## config.mk

```make
export PLATFORM = asap7
export DESIGN_NAME = serial_subtractor_ctrl
export DESIGN_NICKNAME = d
export VERILOG_FILES = /design/src/rtl/serial_subtractor_ctrl.sv
export SDC_FILE = /design/constraint.sdc
export NUM_CORES = 1
export LEC_CHECK = 0
export ABC_AREA = 1
export ABC_CLOCK_PERIOD_IN_PS = 470
export BUFFER_PORTS_ARGS = -buffer_cell BUFx4_ASAP7_75t_R
export CAP_MARGIN = 40
export CORE_MARGIN = 2.5
export CORE_UTILIZATION = 30
export CORNER = WC
export DETAILED_ROUTE_END_ITERATION = 16
export PLACE_DENSITY = 0.47
export SKIP_CTS_REPAIR_TIMING = 1
export SLEW_MARGIN = 15
export SYNTH_ARGS = -nofsm -noshare
export SYNTH_HDL_FRONTEND = slang
export SYNTH_SLANG_ARGS = --single-unit
```

## constraint.sdc

```tcl
# times in ps, capacitances in fF
create_clock -name clk -period 470 [get_ports clk]
set_input_delay 70.5 -clock clk [delete_from_list [all_inputs] [get_ports clk]]
set_output_delay 70.5 -clock clk [all_outputs]
set_load 1 [all_outputs]
```

## src/rtl/serial_subtractor_ctrl.sv

```systemverilog
// Bit-serial WIDTH-bit subtractor: one full-subtractor cell run LSB first, borrow held between cycles.
// Define SUB_ZERO_FLAG_EN to build the registered zero flag; otherwise zero is tied to 0.
module serial_subtractor_ctrl #(
    parameter int WIDTH = 8
) (
    input  logic             clk,
    input  logic             rst,
    input  logic             in_valid,
    output logic             in_ready,
    input  logic [WIDTH-1:0] a,
    input  logic [WIDTH-1:0] b,
    input  logic             bin,
    output logic             out_valid,
    input  logic             out_ready,
    output logic [WIDTH-1:0] diff,
    output logic             bout,
    output logic             zero,
    output logic             busy
);
    // state  | meaning
    // IDLE   | waiting for operands
    // RUN    | one bit per cycle through the cell
    // DONE   | result presented until consumed
    localparam int CW = $clog2(WIDTH);

    typedef enum logic [1:0] {S_IDLE, S_RUN, S_DONE} state_t;

    state_t           state_q;
    logic [WIDTH-1:0] sa_q;
    logic [WIDTH-1:0] sb_q;
    logic [WIDTH-2:0] res_q;
    logic [WIDTH-1:0] diff_q;
    logic [CW-1:0]    cnt_q;
    logic             brw_q;
    logic             bout_q;
    logic             out_valid_q;
    logic             busy_q;

    logic             d_bit;
    logic             brw_d;
    logic [WIDTH-1:0] res_d;

    assign d_bit = sa_q[0] ^ sb_q[0] ^ brw_q;
    assign brw_d = (~sa_q[0] & sb_q[0]) | (~(sa_q[0] ^ sb_q[0]) & brw_q);
    assign res_d = {d_bit, res_q};

    // Gated by rst so the port reads 0 while reset is held yet is 1 in the first cycle after.
    assign in_ready  = (state_q == S_IDLE) && !rst;
    assign out_valid = out_valid_q;
    assign diff      = diff_q;
    assign bout      = bout_q;
    assign busy      = busy_q;

`ifdef SUB_ZERO_FLAG_EN
    logic zero_q;
    assign zero = zero_q;
`else
    assign zero = 1'b0;
`endif

    always_ff @(posedge clk) begin
        if (rst) begin
            state_q     <= S_IDLE;
            sa_q        <= '0;
            sb_q        <= '0;
            res_q       <= '0;
            diff_q      <= '0;
            cnt_q       <= '0;
            brw_q       <= 1'b0;
            bout_q      <= 1'b0;
            out_valid_q <= 1'b0;
            busy_q      <= 1'b0;
`ifdef SUB_ZERO_FLAG_EN
            zero_q      <= 1'b0;
`endif
        end else begin
            case (state_q)
                S_IDLE: begin
                    if (in_valid) begin
                        sa_q    <= a;
                        sb_q    <= b;
                        brw_q   <= bin;
                        cnt_q   <= '0;
                        busy_q  <= 1'b1;
                        state_q <= S_RUN;
                    end
                end
                S_RUN: begin
                    sa_q  <= sa_q >> 1;
                    sb_q  <= sb_q >> 1;
                    brw_q <= brw_d;
                    res_q <= res_d[WIDTH-1:1];
                    cnt_q <= cnt_q + 1'b1;
                    // Result registers load only on the last bit, so no partial value is ever visible.
                    if (cnt_q == CW'(WIDTH - 1)) begin
                        diff_q      <= res_d;
                        bout_q      <= brw_d;
                        out_valid_q <= 1'b1;
                        state_q     <= S_DONE;
`ifdef SUB_ZERO_FLAG_EN
                        zero_q      <= ~|res_d;
`endif
                    end
                end
                S_DONE: begin
                    if (out_ready) begin
                        out_valid_q <= 1'b0;
                        busy_q      <= 1'b0;
                        state_q     <= S_IDLE;
                    end
                end
                default: state_q <= S_IDLE;
            endcase
        end
    end
endmodule

```

== Word level (Yosys, flattened, before mapping) ==
Index checks and enable logic that the tools add are counted.

* Memories kept: 0
* Latch bits: 0
* Output and inout port bits: 13
* Flip-flop bits (word level): 40
* Bits in read-only memories: 0
* Input port bits: 21
* Word-level logic and storage cells: 52
* RAM bits: 0

* Shifts and indexed selects: 0
* Div/mod/pow operators: 0
* Order comparisons: 0
* Bitwise operators: 7
* $add $sub $neg: 1
* $mul: 0
* Reductions and logical operators: 11
* Eq/ne operators: 6
* Multiplexer cells: 17

{| class="wikitable"
|+ Operators by type and width
! operator !! count
|-
| $pmux W8 S2 || 2
|-
| $mux W8 || 2
|-
| $reduce_and A3 Y1 || 3
|-
| $mux W2 || 3
|-
| $ne A2 B2 Y1 const B || 3
|-
| $pmux W1 S2 || 3
|-
| $pmux W2 S3 || 1
|-
| $pmux W3 S2 || 1
|-
| $reduce_bool A2 Y1 || 3
|-
| $mux W1 || 4
|-
| $reduce_and A2 Y1 || 2
|-
| $add A3 B1 Y3 const B || 1
|-
| $eq A3 B3 Y1 const B || 1
|-
| $mux W3 || 1
|-
| $and A1 B1 Y1 || 2
|-
| $eq A2 B1 Y1 const B || 1
|-
| $eq A2 B2 Y1 const B || 1
|-
| $logic_not A2 Y1 || 1
|-
| $not A1 Y1 || 2
|-
| $xor A1 B1 Y1 || 2
|-
| $logic_and A1 B1 Y1 || 1
|-
| $logic_not A1 Y1 || 1
|-
| $or A1 B1 Y1 || 1
|}

== Logic depth before layout (Yosys ltp) ==
* Depth in word-level cells: 5
* Mapped depth: 6

== Least setup slack after synthesis ==
OpenSTA, ideal clock, no wires.

* Kind: register -> register
* Start: register state_q[1]
* End: register brw_q
* Period minus slack after synthesis: 332.5 ps
* Arrival time: 302.5 ps
* Slack: 137.5 ps
* Buffers on the path: 1
* Data required time: 440.0 ps
* Cell stages (with the launch flop): 6
* Cells stage by stage: DFFHQNx1 INVx3 AOI21x1 BUFx6f OAI21x1 AOI21x1

* Longest elaborated chain between the ends: 3
* Elaborated cells between the ends (all ways): 6
* Classes of those cells: eq/ne: 2; mux: 1; reduce/logical: 3

{| class="wikitable"
|+ Ends and longest elaborated chain
! element !! RTL line !! source
|-
| from (decl) || 28 || <nowiki>state_t state_q;</nowiki>
|-
| from (signal assigned) || 63 || <nowiki>state_q <= S_IDLE;</nowiki>
|-
| from (signal assigned) || 85 || <nowiki>state_q <= S_RUN;</nowiki>
|-
| from (signal assigned) || 99 || <nowiki>state_q <= S_DONE;</nowiki>
|-
| $eq A2 B1 Y1 / $logic_not A2 Y1 (equally long branches) || 77 || <nowiki>case (state_q)</nowiki>
|-
| $reduce_bool A2 Y1 (no line) / $ne A2 B2 Y1 (equally long branches) || -- ||
|-
| $reduce_and A2 Y1 (no line) || -- ||
|-
| to (signal assigned) || 82 || <nowiki>brw_q <= bin;</nowiki>
|-
| to (signal assigned) || 91 || <nowiki>brw_q <= brw_d;</nowiki>
|-
| to (decl) || 34 || <nowiki>logic brw_q;</nowiki>
|}

Parallel ways exist; a longest one is shown, timed or not.
A chain may end at the register's enable or synchronous reset.

== Worst setup path after layout ==
* Start: register state_q[0]
* End: output port in_ready

* Longest elaborated chain between the ends: 2

{| class="wikitable"
|+ Ends and longest elaborated chain
! element !! RTL line !! source
|-
| $logic_not A2 Y1 || 48 || <nowiki>assign in_ready = (state_q == S_IDLE) && !rst;</nowiki>
|-
| $logic_and A1 B1 Y1 || 48 ||
|-
| to (decl) || 9 || <nowiki>output logic in_ready,</nowiki>
|}

No other way between the ends.

==> flow_summary_export.csv <==
group,metric,value,unit
global_routing,grt_pass1_wl,951,um
synth,synth_cell_types,21,
cells_and_area,drive_above_1_share,25.2,%
global_routing,grt_usage,3.20,%
synth,ys_warn_count,1,
sta,setup_viol,0,
sta,hold_violations,0,
detailed_routing,drcViolationCount,0,
cells_and_area,area_growth,16.3,%
clock_network,h-tree-depth,2,
pwr,p_per_area,4470,nW/um^2
clock_network,cts.path.max_buffers,2,
global_routing,grt_pass1_vias,1959,
critical_path,critPathLaunchType,"flop",
critical_path,worstSetupEndpointType,"primary output",
hold_path,whs_endpoint,"sa_q[7]$_SDFFE_PP0P_",
pwr,switchingPower,48.5,uW
critical_path,reg2reg_from,"state_q[1]$_SDFFE_PP0P_",
clock_network,numCtsBuffers,5,
sta,setup_slack,75.2,ps
synth,synth_nets,273,
clock_network,cts.clk_slew.worst_paths,53,ps
synth,synthCells,251,
sta,tightestPinTransition,156,ps
critical_path,path_cells,"BUFx3 -> AND3x1 -> BUFx4",
flow_run,drv_cap,0,
critical_path,crit_arrival,324,ps
floorplanning,coreArea,101,sq um
critical_path,path_class,"flop to primary output",
cells_and_area,fin_cells,356,
synth,ys_seq_area_share,37.1,%
pwr,sw_frac_of_total,29.7,%
placement,io_buffers,32,
detailed_routing,postRouteAntennaNets,0,
cells_and_area,fin_util,36.0,%
floorplanning,start_util,31.0,%
critical_path,cpMaxStageDelayCell,"DFFHQNx1",
detailed_routing,viasPerCell,5.35,
pwr,peakVddDrop,1.40,mV
critical_path,worstReg2RegEnd,"sb_q[7]$_SDFFE_PP0P_",
cells_and_area,antenna_cells,0,
sta,timing.setup.tns,0,ps
status,status,"complete, no violations",
synth,syn_area_per_cell,0.125,sq um
pwr,combPwrFrac,21.6,%
placement,placedCellCount,349,
synth,netlist_area,31.4,sq um
critical_path,path_max_fanout,20,
sta,slew_headroom,51.2,%
critical_path,reg2reg_slack,76,ps
placement,dp_hpwl,434,um
cells_and_area,nFillCells,538,
floorplanning,pin_count,34,
detailed_routing,wl_per_cell,1.61,um
hold_path,hold_depth,3,
detailed_routing,drtIter0Drc,20,
critical_path,required,400,ps
hold_path,hp-start,"a[7]",
global_routing,grt_remaining_overflow,0,
pwr,p_leak,411,nW
pwr,p_clk_share,24.0,%
detailed_routing,routed_wl,573,um
floorplanning,die_y,15.2,um
cells_and_area,final_nets,304,
clock_network,insertion_delay,78,ps
floorplanning,dieArea,232,sq um
sta,finClkSkew,6.79,ps
floorplanning,rows,37,
pwr,internal_power,115,uW
cells_and_area,final_cell_mix,"40 x AOI21x1, 40 x DFFHQNx1, 39 x INVx1, 37 x NOR2x1, 32 x BUFx4",
sta,post-route-period-util,84.0,%
critical_path,ff2ff_path_depth,5,
detailed_routing,dr.pass1.iters,2,
sta,report.final.slew_viol_count,0,
clock_network,ctsRootBufferMaster,"BUFx2",
clock_network,cts_tree,"done",
detailed_routing,vias,1903,
critical_path,max_stage_delay,91,ps
sta,rsz0062_at_grt,"no",
sta,timing.fmax,2.53,GHz
sta,period_minus_slack,395,ps
placement,pre_cts_ws,87.3,ps
clock_network,cts_sinks,40,
pwr,seqPwrFrac,54.4,%
hold_path,min-delay-path-class,"primary input to flop",
synth,ys_ff_latch,40,
global_routing,grt_max_degree,24,
floorplanning,die_w,15.2,um
placement,gp_congestion,0.525,
cell families (layout without fill, tap and decap cells):
family          count (synthesis)  in the layout  synth area share (%)
flops                          40             40                  37.1
fa+ha+maj                       1              1                 0.650
buf+inv                        57             88                  10.7
compound gates                 90             90                  31.8
simple gates                   62             62                  19.5
other cells                     1              1                 0.139
critical path, delay by kind of cell (launching register included):
kind	cells	cell delay [ps]
simple gates	1	51
buf+inv	2	103
flops	1	91
power by group through the flow:
stage	sequential (mW)	combinational [mW]	clock, mW
4_1_cts	0.0890	0.0360	0.0409
3_3_place_gp	0.0924	0.0358	0
6_report	0.0889	0.0354	0.0392
5_1_grt	0.0894	0.0379	0.0429
3_5_place_dp	0.0923	0.0359	0
2_1_floorplan	0.0920	0.0304	0
routing by layer:
layer,up-vias,global-route usage [%],routed length [um]
M7,-,0,0
M3,41,6.01,265
M6,0,0,0
M5,0,1.16,25
M2,987,6.62,234
M4,20,1.89,47
M1,855,-,-
flip-flops by register name, summed over array words and instances (netlist names):
signal / cells
out_valid: 1
bout: 1
sb_q: 8
res_q: 7
state_q: 2
diff: 8
sa_q: 8
busy: 1
cnt_q: 3
brw_q: 1
through the flow:
step	power [mW]	cell area [sq um]	hold WS (ps)
after global routing	0.170	36.6	26.0
final	0.163	36.6	33.1
after CTS	0.166	36.6	30.0
after detailed placement	0.128	36.0	83.1
after floorplan	0.122	31.4	79.9
after global placement	0.128	36.0	83.6
area by class of cell:
class / count / area, sq um / area share, %
sequential: 40 / 11.7 / 31.9
tie: 1 / 0.0437 / 0.120
tap: 74 / 2.16 / 5.90
multi-input combinational: 153 / 16.3 / 44.7
inverter: 41 / 1.84 / 5.03
clock buffer: 7 / 0.598 / 1.64
timing repair buffer: 40 / 3.91 / 10.7
synth_stat cells:
| library cell | count | area share, % |
|---|---|---|
| BUFx6f | 4 | 1.9 |
| BUFx3 | 6 | 1.7 |
| OR3x1 | 1 | 0.28 |
| INVx1 | 40 | 5.6 |
| BUFx2 | 6 | 1.4 |
| INVx3 | 1 | 0.23 |
| OR2x2 | 2 | 0.56 |
| OA21x2 | 18 | 5.8 |
| TIELOx1 | 1 | 0.14 |
| AND2x2 | 1 | 0.28 |
| FAx1 | 1 | 0.65 |
| OAI21x1 | 24 | 8.9 |
| NOR3x1 | 1 | 0.51 |
| NAND2x1 | 8 | 2.2 |
| NOR2x2 | 1 | 0.46 |
| NOR2x1 | 37 | 10 |
| AOI21x1 | 40 | 15 |
| AO21x1 | 8 | 2.2 |
| AND3x1 | 3 | 0.84 |
| NAND3x1 | 8 | 4.1 |
| DFFHQNx1 | 40 | 37 |
worst max path at each step:
stage,startpoint,to,slack [ps],cells after the start
2_1_floorplan,state_q[1]$_SDFFE_PP0P_,brw_q$_SDFFE_PP0P_,138,5
3_3_place_gp,state_q[1]$_SDFFE_PP0P_,sb_q[7]$_SDFFE_PP0P_,93,5
3_5_place_dp,state_q[1]$_SDFFE_PP0P_,sb_q[7]$_SDFFE_PP0P_,87,5
4_1_cts,state_q[0]$_SDFFE_PP0P_,in_ready,67,3
5_1_grt,state_q[0]$_SDFFE_PP0P_,in_ready,55,3
6_report,state_q[0]$_SDFFE_PP0P_,in_ready,75,3
(Power assumes the default switching activity.)
